## src/rtl/mem_access_unit_pkg.sv

```systemverilog
// Shared types for the MEM-stage data-memory access unit: access sizes,
// FSM states and the latched operation descriptor.
package mem_access_unit_pkg;

    localparam int unsigned DATA_W = 32;
    localparam int unsigned BE_W   = 4;
    localparam int unsigned CNT_W  = 8;

    typedef enum logic [1:0] {
        SIZE_B = 2'b00,
        SIZE_H = 2'b01,
        SIZE_W = 2'b10,
        SIZE_X = 2'b11
    } size_e;

    typedef enum logic [1:0] {
        MEMU_IDLE = 2'b00,
        MEMU_REQ  = 2'b01,
        MEMU_DONE = 2'b10
    } memu_state_e;

    typedef struct packed {
        logic       is_store;
        size_e      size;
        logic       is_unsigned;
        logic [1:0] addr_lo;
    } mem_op_t;

endpackage

```

## src/rtl/mem_access_unit_if.sv

```systemverilog
// Word-addressed req/ack data-memory port between the access unit and memory.
interface mem_access_unit_if #(
    parameter int unsigned ADDR_W = 32
);
    import mem_access_unit_pkg::*;

    logic              mem_req;
    logic              mem_we;
    logic [ADDR_W-3:0] mem_addr;
    logic [DATA_W-1:0] mem_wdata;
    logic [BE_W-1:0]   mem_be;
    logic              mem_ack;
    logic [DATA_W-1:0] mem_rdata;

    modport master (
        output mem_req, mem_we, mem_addr, mem_wdata, mem_be,
        input  mem_ack, mem_rdata
    );

    modport slave (
        input  mem_req, mem_we, mem_addr, mem_wdata, mem_be,
        output mem_ack, mem_rdata
    );

endinterface

```

## src/rtl/mem_lane_align.sv

```systemverilog
// Combinational lane logic: store byte enables and replication, load lane
// extraction with sign/zero extension, and alignment checking.
module mem_lane_align
    import mem_access_unit_pkg::*;
(
    input  size_e             size_i,
    input  logic              is_unsigned_i,
    input  logic [1:0]        addr_lo_i,
    input  logic [DATA_W-1:0] wdata_i,
    input  logic [DATA_W-1:0] rdata_i,
    output logic [BE_W-1:0]   be_c,
    output logic [DATA_W-1:0] wdata_c,
    output logic [DATA_W-1:0] load_c,
    output logic              misaligned_c
);

    logic [7:0]  byte_sel;
    logic [15:0] half_sel;

    always_comb begin
        be_c         = '0;
        wdata_c      = '0;
        load_c       = rdata_i;
        misaligned_c = 1'b0;
        byte_sel     = rdata_i[7:0];
        half_sel     = addr_lo_i[1] ? rdata_i[31:16] : rdata_i[15:0];

        unique case (addr_lo_i)
            2'd0: byte_sel = rdata_i[7:0];
            2'd1: byte_sel = rdata_i[15:8];
            2'd2: byte_sel = rdata_i[23:16];
            2'd3: byte_sel = rdata_i[31:24];
        endcase

        case (size_i)
            SIZE_B: begin
                be_c    = 4'b0001 << addr_lo_i;
                wdata_c = {4{wdata_i[7:0]}};
                load_c  = is_unsigned_i ? {24'd0, byte_sel}
                                        : {{24{byte_sel[7]}}, byte_sel};
            end
            SIZE_H: begin
                be_c         = addr_lo_i[1] ? 4'b1100 : 4'b0011;
                wdata_c      = {2{wdata_i[15:0]}};
                load_c       = is_unsigned_i ? {16'd0, half_sel}
                                             : {{16{half_sel[15]}}, half_sel};
                misaligned_c = addr_lo_i[0];
            end
            SIZE_W: begin
                be_c         = 4'b1111;
                wdata_c      = wdata_i;
                misaligned_c = (addr_lo_i != 2'b00);
            end
            default: misaligned_c = 1'b1;
        endcase
    end

endmodule

```

## src/rtl/mem_access_unit.sv

```systemverilog
// MEM-stage data-memory access unit: accepts one load/store per start strobe,
// runs it over the req/ack port with a bounded wait, and reports done/errors.
module mem_access_unit
    import mem_access_unit_pkg::*;
#(
    parameter int unsigned ADDR_W  = 32,
    parameter int unsigned TIMEOUT = 255
) (
    input  logic              clk,
    input  logic              reset,
    input  logic              start,
    input  logic              is_store,
    input  logic [1:0]        size,
    input  logic              is_unsigned,
    input  logic [ADDR_W-1:0] addr,
    input  logic [DATA_W-1:0] wdata,
    output logic              busy,
    output logic              done,
    output logic [DATA_W-1:0] load_data,
    output logic              misaligned,
    output logic              timeout,
    mem_access_unit_if.master mem
);

    memu_state_e      state_q;
    mem_op_t          op_q;
    logic [CNT_W-1:0] cnt_q;

    logic              idle_c;
    size_e             al_size_c;
    logic              al_unsigned_c;
    logic [1:0]        al_addr_lo_c;
    logic [BE_W-1:0]   be_c;
    logic [DATA_W-1:0] wdata_c;
    logic [DATA_W-1:0] load_c;
    logic              misaligned_c;

    // Lane logic sees the live request while idle and the latched op afterwards.
    always_comb begin
        idle_c        = (state_q == MEMU_IDLE);
        al_size_c     = idle_c ? size_e'(size) : op_q.size;
        al_unsigned_c = idle_c ? is_unsigned : op_q.is_unsigned;
        al_addr_lo_c  = idle_c ? addr[1:0] : op_q.addr_lo;
    end

    mem_lane_align u_lane_align (
        .size_i        (al_size_c),
        .is_unsigned_i (al_unsigned_c),
        .addr_lo_i     (al_addr_lo_c),
        .wdata_i       (wdata),
        .rdata_i       (mem.mem_rdata),
        .be_c          (be_c),
        .wdata_c       (wdata_c),
        .load_c        (load_c),
        .misaligned_c  (misaligned_c)
    );

    always_ff @(posedge clk) begin
        if (reset) begin
            state_q       <= MEMU_IDLE;
            op_q          <= '0;
            cnt_q         <= '0;
            busy          <= 1'b0;
            done          <= 1'b0;
            load_data     <= '0;
            misaligned    <= 1'b0;
            timeout       <= 1'b0;
            mem.mem_req   <= 1'b0;
            mem.mem_we    <= 1'b0;
            mem.mem_addr  <= '0;
            mem.mem_wdata <= '0;
            mem.mem_be    <= '0;
        end else begin
            done <= 1'b0;
            unique case (state_q)
                MEMU_IDLE: begin
                    if (start) begin
                        op_q       <= '{is_store: is_store, size: size_e'(size),
                                        is_unsigned: is_unsigned, addr_lo: addr[1:0]};
                        cnt_q      <= '0;
                        busy       <= 1'b1;
                        misaligned <= misaligned_c;
                        timeout    <= 1'b0;
                        if (misaligned_c) begin
                            state_q <= MEMU_DONE;
                        end else begin
                            state_q       <= MEMU_REQ;
                            mem.mem_req   <= 1'b1;
                            mem.mem_we    <= is_store;
                            mem.mem_addr  <= addr[ADDR_W-1:2];
                            mem.mem_be    <= is_store ? be_c : '0;
                            mem.mem_wdata <= is_store ? wdata_c : '0;
                        end
                    end
                end

                MEMU_REQ: begin
                    cnt_q <= cnt_q + CNT_W'(1);
                    if (mem.mem_ack) begin
                        mem.mem_req <= 1'b0;
                        mem.mem_we  <= 1'b0;
                        done        <= 1'b1;
                        state_q     <= MEMU_DONE;
                        if (!op_q.is_store) begin
                            load_data <= load_c;
                        end
                    end else if (cnt_q == CNT_W'(TIMEOUT - 1)) begin
                        mem.mem_req <= 1'b0;
                        mem.mem_we  <= 1'b0;
                        timeout     <= 1'b1;
                        done        <= 1'b1;
                        state_q     <= MEMU_DONE;
                    end
                end

                // Arrival from REQ already raised done; a misaligned op arrives
                // with done low and spends one extra cycle here to raise it.
                MEMU_DONE: begin
                    if (done) begin
                        busy    <= 1'b0;
                        state_q <= MEMU_IDLE;
                    end else begin
                        done <= 1'b1;
                    end
                end

                default: state_q <= MEMU_IDLE;
            endcase
        end
    end

endmodule

```

## src/flat_wrapper.sv

```systemverilog
// flat-port wrapper written by rule: the top's interface ports become plain ports
module mem_access_unit_flat import mem_access_unit_pkg::*;
#(
    parameter int unsigned ADDR_W  = 32,
    parameter int unsigned TIMEOUT = 255
)
  (clk, reset, start, is_store, size, is_unsigned, addr, wdata, busy, done, load_data, misaligned, timeout, mem_mem_req, mem_mem_we, mem_mem_addr, mem_mem_wdata, mem_mem_be, mem_mem_ack, mem_mem_rdata);
  mem_access_unit_if #(.ADDR_W(ADDR_W)) mem_i ();
  input  logic clk;
  input  logic reset;
  input  logic start;
  input  logic is_store;
  input  logic [1:0] size;
  input  logic is_unsigned;
  input  logic [ADDR_W-1:0] addr;
  input  logic [DATA_W-1:0] wdata;
  output logic busy;
  output logic done;
  output logic [DATA_W-1:0] load_data;
  output logic misaligned;
  output logic timeout;
  output wire logic [$bits(mem_i.mem_req)-1:0] mem_mem_req;
  output wire logic [$bits(mem_i.mem_we)-1:0] mem_mem_we;
  output wire logic [$bits(mem_i.mem_addr)-1:0] mem_mem_addr;
  output wire logic [$bits(mem_i.mem_wdata)-1:0] mem_mem_wdata;
  output wire logic [$bits(mem_i.mem_be)-1:0] mem_mem_be;
  input wire logic [$bits(mem_i.mem_ack)-1:0] mem_mem_ack;
  input wire logic [$bits(mem_i.mem_rdata)-1:0] mem_mem_rdata;
  assign mem_mem_req = mem_i.mem_req;
  assign mem_mem_we = mem_i.mem_we;
  assign mem_mem_addr = mem_i.mem_addr;
  assign mem_mem_wdata = mem_i.mem_wdata;
  assign mem_mem_be = mem_i.mem_be;
  assign mem_i.mem_ack = mem_mem_ack;
  assign mem_i.mem_rdata = mem_mem_rdata;
  mem_access_unit #(.ADDR_W(ADDR_W), .TIMEOUT(TIMEOUT)) u_core (.clk(clk), .reset(reset), .start(start), .is_store(is_store), .size(size), .is_unsigned(is_unsigned), .addr(addr), .wdata(wdata), .busy(busy), .done(done), .load_data(load_data), .misaligned(misaligned), .timeout(timeout), .mem(mem_i));
endmodule
```

## config.mk

```make
export PLATFORM = asap7
export DESIGN_NAME = mem_access_unit_flat
export DESIGN_NICKNAME = d
export VERILOG_FILES = /design/src/rtl/mem_access_unit_pkg.sv /design/src/rtl/mem_access_unit_if.sv /design/src/rtl/mem_lane_align.sv /design/src/rtl/mem_access_unit.sv /design/src/flat_wrapper.sv
export SDC_FILE = /design/constraint.sdc
export NUM_CORES = 1
export LEC_CHECK = 0
export BUFFER_PORTS_ARGS = -buffer_cell BUFx2_ASAP7_75t_R
export CAP_MARGIN = 20
export CORE_ASPECT_RATIO = 1.1
export CORE_MARGIN = 1
export CORE_UTILIZATION = 57
export CORNER = TC
export DETAILED_ROUTE_END_ITERATION = 7
export GPL_TIMING_DRIVEN = 0
export PLACE_DENSITY = 0.88
export SLEW_MARGIN = 5
export SYNTH_ARGS = -nofsm -noshare
export SYNTH_HDL_FRONTEND = slang
export SYNTH_SLANG_ARGS = --single-unit
```

## constraint.sdc

```tcl
# times in ps, capacitances in fF
create_clock -name clk -period 710 [get_ports clk]
set_input_delay 35.5 -clock clk [delete_from_list [all_inputs] [get_ports clk]]
set_output_delay 35.5 -clock clk [all_outputs]
set_load 5 [all_outputs]
```

==> impl_metrics.csv, run 1 <==
group,metric,value,unit
logic_synthesis,total_standard_cell_area_after_synthesis,85.4,um^2
timing,tightest_slew_margin_relative_to_the_limit,0.720,
finish,filler_cell_count,590,
floorplan,initial_core_util,0.580,
timing,post-route-min-period,359,ps
logic_synthesis,dominantRegCellSynth,"DFFHQNx1_ASAP7_75t_R",
clock_tree,clkSlewWorstSetupHoldPaths,15,ps
timing,report.final.setup_viol,0,
route,highest_layer_used_for_signal_routing,"M5",
setup_path,crit_path_max_fanout,10,
route,wl_m3,1230,um
route,postRouteWirelength,2480,um
grt,grt_first_pass_wirelength,3650,um
setup_path,critPathRequiredTime,786,ps
clock_tree,cts_root_buf,"BUFx4_ASAP7_75t_R",
status,outcome,"completed",
route,detail-route-antenna-nets,0,
logic_synthesis,syn-num-nets,758,
placed_design,post-dp-hpwl,1710,um
setup_path,r2r_end,"u_core.mem.mem_wdata[11]$_SDFFE_PP0P_",
route,routed-via-count,8085,
finish,area_growth,38.4,%
logic_synthesis,synthCells,654,
logic_synthesis,ys_types,31,
placed_design,post-place-cells,955,
logic_synthesis,ys.warnings.count,1,
route,detail_route.drc_violations,0,
finish,stdcell_area,118,um^2
timing,min_period_over_period,0.506,
route,detail_route.iter0.violations,116,
setup_path,critPathCaptureType,"register",
grt,grt.overflow.total,0,
hold_path,hold_path_startpoint,"mem_mem_rdata[22]",
clock_tree,numClockSinks,120,
floorplan,core_area,147,um^2
route,drt-m2-wl,733,um
timing,setup_tns,0,ps
route,m4_routed_wirelength,380,um
setup_path,slack_of_the_worst_reg_to_reg_path,351,ps
floorplan,fp.dieH,14.8,um
finish,nets,1092,
route,avgViaCountPerCell,7.39,
pwr,irDropWorstVdd,3120,uV
placed_design,gpl.final_weighted_congestion,0.574,
floorplan,boundaryPins,208,
route,routedWlPerCell,2.26,um
setup_path,path_cells,"BUFx6f > AND2x4 > BUFx12f > NAND2x1 > NAND2x1 > BUFx3 > AO21x1 > AO22x1 > AO32x1",
timing,rsz0062_at_grt,"false",
floorplan,num_rows,47,
finish,antenna-diode-count,0,
setup_path,setup.worst_path.class,"register to register",
grt,pin_count_of_the_biggest_net_entering_global_routing,17,
finish,layout-drive-gt1-share,0.491,
clock_tree,postCtsSetupBuffers,0,
grt,gr-usage-all-layers,0.141,
timing,report.final.hold_viol_count,0,
setup_path,crit_top_cell,"NAND2x1_ASAP7_75t_R",
timing,max_freq,2780,MHz
route,first_pass_iters,4,
setup_path,cp_data_arrival_time,435,ps
clock_tree,worst_skew_pair.late_latency,84,ps
floorplan,floorplan.die_area,203,um^2
timing,drv_slew,0,
clock_tree,tritoncts,"built",
grt,first_global_vias,7235,
setup_path,depth_of_the_most_critical_reg_to_reg_path,9,
job,cap_violations,0,
clock_tree,tritoncts.num_buffers,17,
clock_tree,cts_buffer_depth,2,
logic_synthesis,synth.ff_latch_count,120,
hold_path,holdPathStages,4,
setup_path,worst_r2r_startpoint,"u_core.state_q[1]$_SDFFE_PP0P_",
setup_path,setup.worst_path.start_class,"register",
logic_synthesis,post_synth.cell_area_avg,0.131,um^2
hold_path,type_of_the_worst_min_delay_path,"input port to register",
placed_design,place.port_buffers,207,
finish,final_cells,1094,
setup_path,cpMaxStageDelayCell,"DFFHQNx1_ASAP7_75t_R",
pwr,leakage,0.108,uW
setup_path,max_stage_delay,64,ps
placed_design,detailed_place.area,103,um^2
timing,clock_skew,5.66,ps
pwr,power.density_cell_area,9690,mW/mm^2
clock_tree,cts_max_level,4,
timing,slew_at_the_pin_with_the_worst_max_slew_slack,89.6,ps
logic_synthesis,synth_seq_area_share,0.410,
floorplan,floorplan.die.width,13.7,um
hold_path,whs_endpoint,"u_core.load_data[22]$_SDFFE_PP0P_",
logic_synthesis,ys_async_sr_fraction,0,
sequential cells by signal, indices dropped and copies added, names as in the netlist:
register / cells
u_core.busy: 1
u_core.mem.mem_be: 4
u_core.mem.mem_we: 1
u_core.load_data: 32
u_core.misaligned: 1
u_core.mem.mem_req: 1
u_core.done: 1
u_core.op_q: 6
u_core.mem.mem_wdata: 32
u_core.cnt_q: 8
u_core.timeout: 1
u_core.mem.mem_addr: 30
u_core.state_q: 2
cell usage after synthesis, drive strengths merged (2+ instances only):
library cell / n / area [um^2]
AND3: 34 / 2.97
OA21: 27 / 2.76
OR3: 42 / 3.69
AO32: 38 / 4.43
AOI21: 5 / 0.583
NAND2: 43 / 3.94
AOI22: 9 / 1.31
AOI221: 28 / 5.72
BUF: 47 / 4.08
NOR2: 10 / 0.875
AO21: 23 / 2.01
OR2: 6 / 0.525
OR4: 3 / 0.306
AND2: 20 / 1.81
DFFHQN: 120 / 35.0
AO221: 7 / 1.02
INV: 119 / 5.21
NOR3: 2 / 0.321
AO22: 24 / 3.15
OAI21: 4 / 0.467
OA211: 39 / 4.55
worst max-delay path: cells and delay by family (launching register included):
family                 cells  cell delay [ps]
DFF                        1               64
and+or+nand+nor            3               89
AOI/OAI and AO/OA          3              109
buffers and inverters      3               84
cell usage in the layout (no fill, tap or decap), types with 2 or more instances in the layout:
| master | netlist | layout |
|---|---|---|
| NAND2x1_ASAP7_75t_R | 40 | 40 |
| BUFx6f_ASAP7_75t_R | 2 | 2 |
| INVx1_ASAP7_75t_R | 119 | 119 |
| OR2x2_ASAP7_75t_R | 6 | 6 |
| BUFx3_ASAP7_75t_R | 9 | 9 |
| AO32x1_ASAP7_75t_R | 38 | 38 |
| BUFx10_ASAP7_75t_R | 0 | 19 |
| OR3x1_ASAP7_75t_R | 41 | 41 |
| DFFHQNx1_ASAP7_75t_R | 120 | 120 |
| BUFx2_ASAP7_75t_R | 34 | 351 |
| OR4x1_ASAP7_75t_R | 3 | 3 |
| NAND2x2_ASAP7_75t_R | 3 | 3 |
| OA211x2_ASAP7_75t_R | 39 | 39 |
| AO221x1_ASAP7_75t_R | 7 | 7 |
| NOR2x1_ASAP7_75t_R | 10 | 10 |
| AND3x1_ASAP7_75t_R | 34 | 34 |
| OAI21x1_ASAP7_75t_R | 4 | 4 |
| AO21x1_ASAP7_75t_R | 23 | 23 |
| AOI22x1_ASAP7_75t_R | 9 | 9 |
| NOR3x1_ASAP7_75t_R | 2 | 2 |
| AOI221x1_ASAP7_75t_R | 28 | 28 |
| BUFx24_ASAP7_75t_R | 0 | 6 |
| AO22x1_ASAP7_75t_R | 24 | 24 |
| AOI21x1_ASAP7_75t_R | 5 | 5 |
| AND2x2_ASAP7_75t_R | 19 | 19 |
| OA21x2_ASAP7_75t_R | 27 | 27 |
| BUFx12f_ASAP7_75t_R | 2 | 2 |
layer usage:
metal  track usage  vias to the layer above
M1               -                     2986
M2           0.294                     4097
M3           0.291                      844
M4          0.0566                      158
M5          0.0436                        0
M6               0                        0
M7               0                        -
logic make-up (layout without fill, tap and decap cells):
| logic type | Yosys count | after routing | share of synthesized area |
|---|---|---|---|
| AO/OA/AOI/OAI | 206 | 206 | 0.309 |
| buffers and inverters | 166 | 512 | 0.109 |
| XOR/XNOR | 1 | 1 | 0.00188 |
| flip-flops | 120 | 120 | 0.410 |
| AND/OR/NAND/NOR | 161 | 161 | 0.170 |
worst max path at each step:
| stage | slack, ps | from | to | depth (start not counted) |
|---|---|---|---|---|
| CTS | 358 | u_core.state_q[1]$_SDFFE_PP0P_ | u_core.load_data[22]$_SDFFE_PP0P_ | 8 |
| detailed placement | 358 | u_core.state_q[1]$_SDFFE_PP0P_ | u_core.mem.mem_addr[11]$_SDFFE_PP0P_ | 9 |
| finish | 351 | u_core.state_q[1]$_SDFFE_PP0P_ | u_core.mem.mem_wdata[11]$_SDFFE_PP0P_ | 9 |
| global route | 343 | u_core.state_q[1]$_SDFFE_PP0P_ | u_core.load_data[30]$_SDFFE_PP0P_ | 8 |
| floorplan | 387 | u_core.state_q[1]$_SDFFE_PP0P_ | u_core.mem.mem_addr[10]$_SDFFE_PP0P_ | 9 |
| global placement | 363 | u_core.state_q[1]$_SDFFE_PP0P_ | u_core.mem.mem_addr[6]$_SDFFE_PP0P_ | 9 |
power breakdown:
part	total, uW	internal (uW)	switching [uW]
Clock	294	207	87.1
Combinational	532	213	319
Sequential	319	297	21.8
Total	1140	717	428
cell type report:
type | instances | area, um^2 | share of cell area
plain buffers | 47 | 4.08 | 0.0345
clock inverters | 2 | 0.219 | 0.00185
inverters | 119 | 5.21 | 0.0440
well taps | 94 | 2.74 | 0.0232
flip-flops and latches | 120 | 35.0 | 0.296
clock buffers | 29 | 6.87 | 0.0581
multi-input cells | 368 | 41.1 | 0.348
repair buffers | 315 | 23.0 | 0.194
metrics by stage:
step	setup WS [ps]	hold slack (ps)	util	power (uW)
6_report	351	2.46	0.802	1140
3_3_place_gp	363	59.9	0.701	823
3_5_place_dp	358	59.7	0.701	831
4_1_cts	358	0.0503	0.786	1130
2_1_floorplan	387	45.9	-	720
5_1_grt	343	-0.728	0.802	1170
what timing repair did:
item | in CTS | in global routing
endpoints found under the hold margin | 64 | 33
hold buffers | 75 | 33
setup endpoints to repair | 0 | 0
gates resized for setup | 0 | 0
No activity file was read; power rests on OpenSTA's default activity.
==> run 2: changes to the inputs <==
--- a/config.mk
+++ b/config.mk
@@ -9,11 +9,11 @@
 export CAP_MARGIN = 20
 export CORE_ASPECT_RATIO = 1.1
 export CORE_MARGIN = 1
-export CORE_UTILIZATION = 57
+export CORE_UTILIZATION = 48
 export CORNER = TC
 export DETAILED_ROUTE_END_ITERATION = 7
 export GPL_TIMING_DRIVEN = 0
-export PLACE_DENSITY = 0.88
+export PLACE_DENSITY = 0.79
 export SLEW_MARGIN = 5
 export SYNTH_ARGS = -nofsm -noshare
 export SYNTH_HDL_FRONTEND = slang
==> constraint.sdc (replaced) <==
# times in ps, capacitances in fF
create_clock -name clk -period 300 [get_ports clk]
set_input_delay 15 -clock clk [delete_from_list [all_inputs] [get_ports clk]]
set_output_delay 15 -clock clk [all_outputs]
set_load 5 [all_outputs]
==> run 2 against run 1 <==
Compared with the run above:
- global-route usage fell by 0.63 points
- sequential share of layout area decreased by 3.0 points
- the run now ends with negative setup slack unresolved
- flip-flop and latch count is the same
- power up 150%
- non-clock buffer count rose by 146
- critical path type unchanged
- critical path depth did not move
- largest cell class unchanged
- cell count rose by 14%
==> impl_metrics.csv, run 2 (same netlist as run 1, synthesis figures left out) <==
group,metric,value,unit
status,outcome,"finished with violations",
status,failed_checks,"negative setup slack",
timing,final.hold.worst_slack,5.04,ps
timing,min_period_over_period,1.05,
route,avgViaCountPerCell,7.03,
setup_path,max_stage_delay,63,ps
floorplan,core_area,175,um^2
pwr,irDropWorstVdd,6600,uV
pwr,power.internal,1770,uW
timing,setup_tns,-589,ps
setup_path,depth_of_the_most_critical_reg_to_reg_path,9,
route,routedWlPerCell,2.20,um
finish,area_growth,53.9,%
hold_path,type_of_the_worst_min_delay_path,"input port to register",
finish,antenna-diode-count,0,
setup_path,cp_data_arrival_time,387,ps
job,cap_violations,0,
clock_tree,numClockSinks,120,
clock_tree,worst_skew_pair.late_latency,83,ps
pwr,p_clk_frac,0.218,
pwr,p_seq_frac,0.264,
floorplan,floorplan.die_area,235,um^2
pwr,leakage,0.123,uW
finish,layout-drive-gt1-share,0.564,
pwr,netSwitchingFraction,0.380,
timing,post-route-min-period,315,ps
timing,rsz0062_at_grt,"true",
timing,slew_at_the_pin_with_the_worst_max_slew_slack,75.5,ps
route,postRouteWirelength,2750,um
finish,most-common-layout-cells,"461 x BUFx2_ASAP7_75t_R, 120 x DFFHQNx1_ASAP7_75t_R, 118 x INVx1_ASAP7_75t_R",
timing,report.final.setup_viol,77,
grt,pin_count_of_the_biggest_net_entering_global_routing,17,
floorplan,fp.dieH,16.0,um
timing,tightest_slew_margin_relative_to_the_limit,0.764,
clock_tree,cts_buffer_depth,2,
floorplan,num_rows,51,
route,detail_route.drc_violations,0,
timing,clock_skew,4.68,ps
setup_path,critPathCaptureType,"register",
floorplan,initial_core_util,0.489,
setup_path,setup.worst_path.start_class,"register",
grt,grt.overflow.total,0,
pwr,pwr-share-comb,0.518,
setup_path,cpMaxStageDelayCell,"DFFHQNx1_ASAP7_75t_R",
clock_tree,clkSlewWorstSetupHoldPaths,16,ps
timing,max_freq,3180,MHz
pwr,total_switching_power,1090,uW
route,first_pass_iters,4,
route,routed-via-count,8780,
timing,report.final.hold_viol_count,0,
clock_tree,tritoncts,"built",
timing,timing.final.ws_setup,-14.9,ps
floorplan,floorplan.die.width,14.7,um
route,detail-route-antenna-nets,0,
placed_design,gpl.final_weighted_congestion,0.562,
grt,gr-usage-all-layers,0.134,
setup_path,slack_of_the_worst_reg_to_reg_path,-15,ps
setup_path,critPathRequiredTime,372,ps
setup_path,path_cells,"BUFx6f > AND2x4 > BUFx12f > AND3x1 > OR4x1 > AOI22x1 > AO31x2 > BUFx3 > AOI221x1",
clock_tree,cts_root_buf,"BUFx4_ASAP7_75t_R",
finish,nets,1238,
finish,final_common_cell,"BUFx2_ASAP7_75t_R",
setup_path,setup.worst_path.class,"register to register",
pwr,power.density_cell_area,21700,mW/mm^2
floorplan,boundaryPins,208,
clock_tree,cts_max_level,4,
setup_path,crit_path_max_fanout,9,
grt,first_global_vias,8206,
finish,largest_registers,"u_core.load_data x32, u_core.mem.mem_wdata x32, u_core.mem.mem_addr x30",
grt,grt_first_pass_wirelength,4050,um
placed_design,place.port_buffers,207,
route,detail_route.iter0.violations,231,
hold_path,holdPathStages,5,
timing,drv_slew,0,
clock_tree,tritoncts.num_buffers,17,
placed_design,post-dp-hpwl,1700,um
[run 2: cell count changes in the layout (fill, tap and decap cells not counted), moves of 2 or more]
cell,previous run,this run
BUFx12f_ASAP7_75t_R,2,11
BUFx24_ASAP7_75t_R,6,4
INVx3_ASAP7_75t_R,0,4
BUFx3_ASAP7_75t_R,9,29
INVx5_ASAP7_75t_R,1,3
NAND2x1_ASAP7_75t_R,40,35
BUFx10_ASAP7_75t_R,19,17
NAND2x2_ASAP7_75t_R,3,8
AND2x4_ASAP7_75t_R,1,6
AND2x2_ASAP7_75t_R,19,14
BUFx6f_ASAP7_75t_R,2,8
BUFx2_ASAP7_75t_R,351,461
[run 2: worst paths after layout]
check | from | end
min | mem_mem_rdata[25] | u_core.load_data[25]$_SDFFE_PP0P_
min reg2reg | u_core.timeout$_SDFFE_PP0P_ | u_core.timeout$_SDFFE_PP0P_
max reg2reg | u_core.state_q[1]$_SDFFE_PP0P_ | u_core.load_data[20]$_SDFFE_PP0P_
max | u_core.state_q[1]$_SDFFE_PP0P_ | u_core.load_data[20]$_SDFFE_PP0P_
[run 2: power groups by stage]
stage	Sequential [uW]	Combinational [uW]	Clock [uW]
2_1_floorplan	763	963	0
3_3_place_gp	767	1220	0
3_5_place_dp	769	1220	0
4_1_cts	753	1400	623
5_1_grt	759	1520	640
6_report	755	1480	622
[run 2: cell type report]
cell class              instances  area [um^2]
multi-input cells             368         41.9
clock inverters                 9        0.831
repair buffers                462         34.4
flip-flops and latches        120         35.0
plain buffers                  46         5.76
fillers                       744         43.3
clock buffers                  23         5.39
well taps                     102         2.97
inverters                     119         5.22
[run 2: per-stage QoR]
step / utilization / setup slack, ps / total power, uW / instances / instance area [um^2]
3_3_place_gp: 0.596 / -47.2 / 1990 / 963 / 104
4_1_cts: 0.734 / -9.30 / 2770 / 1216 / 128
2_1_floorplan: - / -17.9 / 1730 / 654 / 86.0
3_5_place_dp: 0.596 / -46.6 / 1990 / 963 / 104
5_1_grt: 0.752 / -19.8 / 2920 / 1249 / 131
6_report: 0.752 / -14.9 / 2860 / 1249 / 131
[run 2: metal layers]
metal | GRT usage | wire [um]
M7 | 0 | 0
M6 | 0 | 0
M5 | 0.0496 | 143
M4 | 0.0595 | 372
M3 | 0.276 | 1400
M2 | 0.272 | 836
[run 2: worst max-delay path: cells and delay by family, from the launching register on]
kind            cells  cell delay, ps
simple gates        3              84
flops               1              63
buf+inv             3              74
compound gates      3              80
[run 2: what timing repair did]
action / CTS / global route
pin swaps: 34 / 15
endpoints found under the setup margin: 102 / 99
hold endpoints to repair: 109 / 36
gates resized for setup: 27 / 15
hold buffers: 203 / 28
cloned: 1 / 1
setup buffers: 17 / 5
==> run 3: changes to the inputs <==
--- a/config.mk
+++ b/config.mk
@@ -13,7 +13,9 @@
 export CORNER = TC
 export DETAILED_ROUTE_END_ITERATION = 7
 export GPL_TIMING_DRIVEN = 0
+export HOLD_SLACK_MARGIN = 8.0
 export PLACE_DENSITY = 0.79
+export SKIP_LAST_GASP = 1
 export SLEW_MARGIN = 5
 export SYNTH_ARGS = -nofsm -noshare
 export SYNTH_HDL_FRONTEND = slang
==> run 3 against run 2 <==
Compared with the run above:
- largest power group unchanged
- hold slack improved by 6.1 ps
- the run still ends with negative setup slack unresolved
- register-to-register slack got worse by 2 ps
- maximum frequency down 0.53%
- combinational power is essentially flat
- first-iteration DRC count down 1.7%
==> impl_metrics.csv, run 3 (same netlist as run 1, synthesis figures left out) <==
group,metric,value,unit
clock_tree,cts_root_buf,"BUFx4_ASAP7_75t_R",
finish,stdcell_area,133,um^2
timing,rsz0062_at_grt,"true",
floorplan,core_area,175,um^2
finish,final_cells,1275,
floorplan,initial_core_util,0.489,
placed_design,gpl.final_weighted_congestion,0.562,
pwr,leakage,0.125,uW
finish,most-common-layout-cells,"489 x BUFx2_ASAP7_75t_R, 120 x DFFHQNx1_ASAP7_75t_R, 119 x INVx1_ASAP7_75t_R",
route,detail-route-antenna-nets,0,
timing,final.hold.worst_slack,11.1,ps
floorplan,floorplan.die_area,235,um^2
setup_path,crit_path_start,"u_core.state_q[1]$_SDFFE_PP0P_",
finish,final_common_cell,"BUFx2_ASAP7_75t_R",
placed_design,post-dp-hpwl,1700,um
timing,report.final.hold_viol_count,0,
setup_path,slack_of_the_worst_reg_to_reg_path,-17,ps
setup_path,critPathRequiredTime,368,ps
route,first_pass_iters,4,
clock_tree,tritoncts,"built",
floorplan,num_rows,51,
timing,timing.final.ws_setup,-16.5,ps
placed_design,place.port_buffers,207,
clock_tree,numClockSinks,120,
finish,antenna-diode-count,0,
setup_path,setup.worst_path.start_class,"register",
setup_path,critical_path.top_delay_family,"simple AND/OR/NAND/NOR gates",
setup_path,max_stage_delay,64,ps
setup_path,r2r_end,"u_core.mem.mem_wdata[31]$_SDFFE_PP0P_",
timing,post-route-min-period,317,ps
job,cap_violations,0,
setup_path,cp_data_arrival_time,385,ps
setup_path,crit_path_max_fanout,10,
setup_path,critPathCaptureType,"register",
floorplan,boundaryPins,208,
route,routed-via-count,8939,
timing,report.final.setup_viol,91,
clock_tree,tritoncts.num_buffers,17,
clock_tree,worst_skew_pair.late_latency,86,ps
hold_path,holdPathStages,5,
route,avgViaCountPerCell,7.01,
timing,drv_slew,0,
finish,layout-drive-gt1-share,0.572,
timing,slew_at_the_pin_with_the_worst_max_slew_slack,75.6,ps
grt,pin_count_of_the_biggest_net_entering_global_routing,17,
hold_path,type_of_the_worst_min_delay_path,"input port to register",
finish,finalCoreUtilization,0.764,
grt,grt_first_pass_wirelength,4010,um
pwr,power.density_cell_area,21500,mW/mm^2
floorplan,fp.dieH,16.0,um
setup_path,setup.worst_path.class,"register to register",
timing,min_period_over_period,1.06,
route,detail_route.iter0.violations,227,
clock_tree,cts_buffer_depth,2,
grt,grt.overflow.total,0,
pwr,post-layout-total-power,2870,uW
timing,clock_skew,6.74,ps
route,routedWlPerCell,2.20,um
pwr,irDropWorstVdd,6470,uV
floorplan,floorplan.die.width,14.7,um
hold_path,whs_endpoint,"u_core.load_data[3]$_SDFFE_PP0P_",
finish,largest_registers,"u_core.load_data x32, u_core.mem.mem_wdata x32, u_core.mem.mem_addr x30",
timing,tightest_slew_margin_relative_to_the_limit,0.764,
setup_path,path_cells,"BUFx6f > AND2x4 > OR3x2 > NAND2x2 > AO21x1 > AND2x4 > BUFx6f > BUFx4f > AO32x1",
status,outcome,"finished with violations",
finish,nets,1264,
setup_path,cpMaxStageDelayCell,"DFFHQNx1_ASAP7_75t_R",
hold_path,hold_path_startpoint,"mem_mem_rdata[19]",
route,postRouteWirelength,2800,um
placed_design,post-place-cells,963,
grt,first_global_vias,8110,
setup_path,cp.buffers_inverters,3,
setup_path,worst_r2r_startpoint,"u_core.state_q[1]$_SDFFE_PP0P_",
finish,area_growth,56.3,%
status,failed_checks,"negative setup slack",
timing,max_freq,3160,MHz
clock_tree,clkSlewWorstSetupHoldPaths,15,ps
clock_tree,cts_max_level,4,
placed_design,detailed_place.area,104,um^2
route,detail_route.drc_violations,0,
setup_path,depth_of_the_most_critical_reg_to_reg_path,9,
grt,gr-usage-all-layers,0.134,
-- run 3: cell types whose count changed in the layout (fill, tap and decap cells not counted), moves of 2 or more --
| cell | before | now |
|---|---|---|
| BUFx6f_ASAP7_75t_R | 8 | 11 |
| BUFx3_ASAP7_75t_R | 29 | 21 |
| AND2x4_ASAP7_75t_R | 6 | 4 |
| BUFx2_ASAP7_75t_R | 461 | 489 |
| BUFx4f_ASAP7_75t_R | 0 | 2 |
| AND2x2_ASAP7_75t_R | 14 | 16 |
-- run 3: routing by layer --
| metal | wire, um | vias to the layer above | part of all wire | global-route usage |
|---|---|---|---|---|
| M4 | 386 | 152 | 0.14 | 0.0580 |
| M7 | 0 | - | 0 | 0 |
| M5 | 134 | 0 | 0.048 | 0.0439 |
| M3 | 1430 | 824 | 0.51 | 0.278 |
| M2 | 849 | 4633 | 0.30 | 0.272 |
| M6 | 0 | 0 | 0 | 0 |
| M1 | - | 3330 | - | - |
-- run 3: area by class of cell --
cell class,count,area [um^2]
Multi-Input combinational cell,368,41.7
Fill cell,697,41.3
Timing Repair Buffer,488,36.6
Sequential cell,120,35.0
Buffer,46,5.83
Clock buffer,23,5.39
Inverter,119,5.21
Tap cell,102,2.97
Clock inverter,9,0.831
-- run 3: worst max-delay path by stage --
stage | end | slack (ps) | cells past startpoint
after floorplan | u_core.load_data[30]$_SDFFE_PP0P_ | -18 | 8
after global placement | u_core.load_data[24]$_SDFFE_PP0P_ | -47 | 8
after detailed placement | u_core.load_data[23]$_SDFFE_PP0P_ | -47 | 8
after CTS | u_core.load_data[23]$_SDFFE_PP0P_ | -10 | 9
after global routing | u_core.mem.mem_wdata[31]$_SDFFE_PP0P_ | -22 | 9
final | u_core.mem.mem_wdata[31]$_SDFFE_PP0P_ | -17 | 9
-- run 3: worst register-to-register path, stage delays in order (launching register included) --
cell	delay [ps]
DFFHQNx1_ASAP7_75t_R	64
BUFx6f_ASAP7_75t_R	26
AND2x4_ASAP7_75t_R	23
OR3x2_ASAP7_75t_R	44
NAND2x2_ASAP7_75t_R	19
AO21x1_ASAP7_75t_R	24
AND2x4_ASAP7_75t_R	26
BUFx6f_ASAP7_75t_R	21
BUFx4f_ASAP7_75t_R	23
AO32x1_ASAP7_75t_R	31
-- run 3: power by group --
group	internal, uW	switching (uW)
sequential	702	54.3
combinational	680	812
clock	398	226
-- run 3: timing repair --
action | 4_1_cts | 5_1_grt
gates resized for setup | 27 | 16
endpoints found under the hold margin | 114 | 58
setup buffers | 17 | 5
pin swaps | 29 | 14
gates cloned | 1 | 1
setup endpoints to repair | 102 | 99
hold buffers | 203 | 54
-- run 3: metrics by stage --
| stage | setup TNS, ps | setup slack, ps |
|---|---|---|
| floorplan | -493 | -17.9 |
| global placement | -2557 | -47.2 |
| detailed placement | -2744 | -46.6 |
| CTS | -402 | -10.0 |
| global route | -1400 | -21.5 |
| finish | -887 | -16.5 |
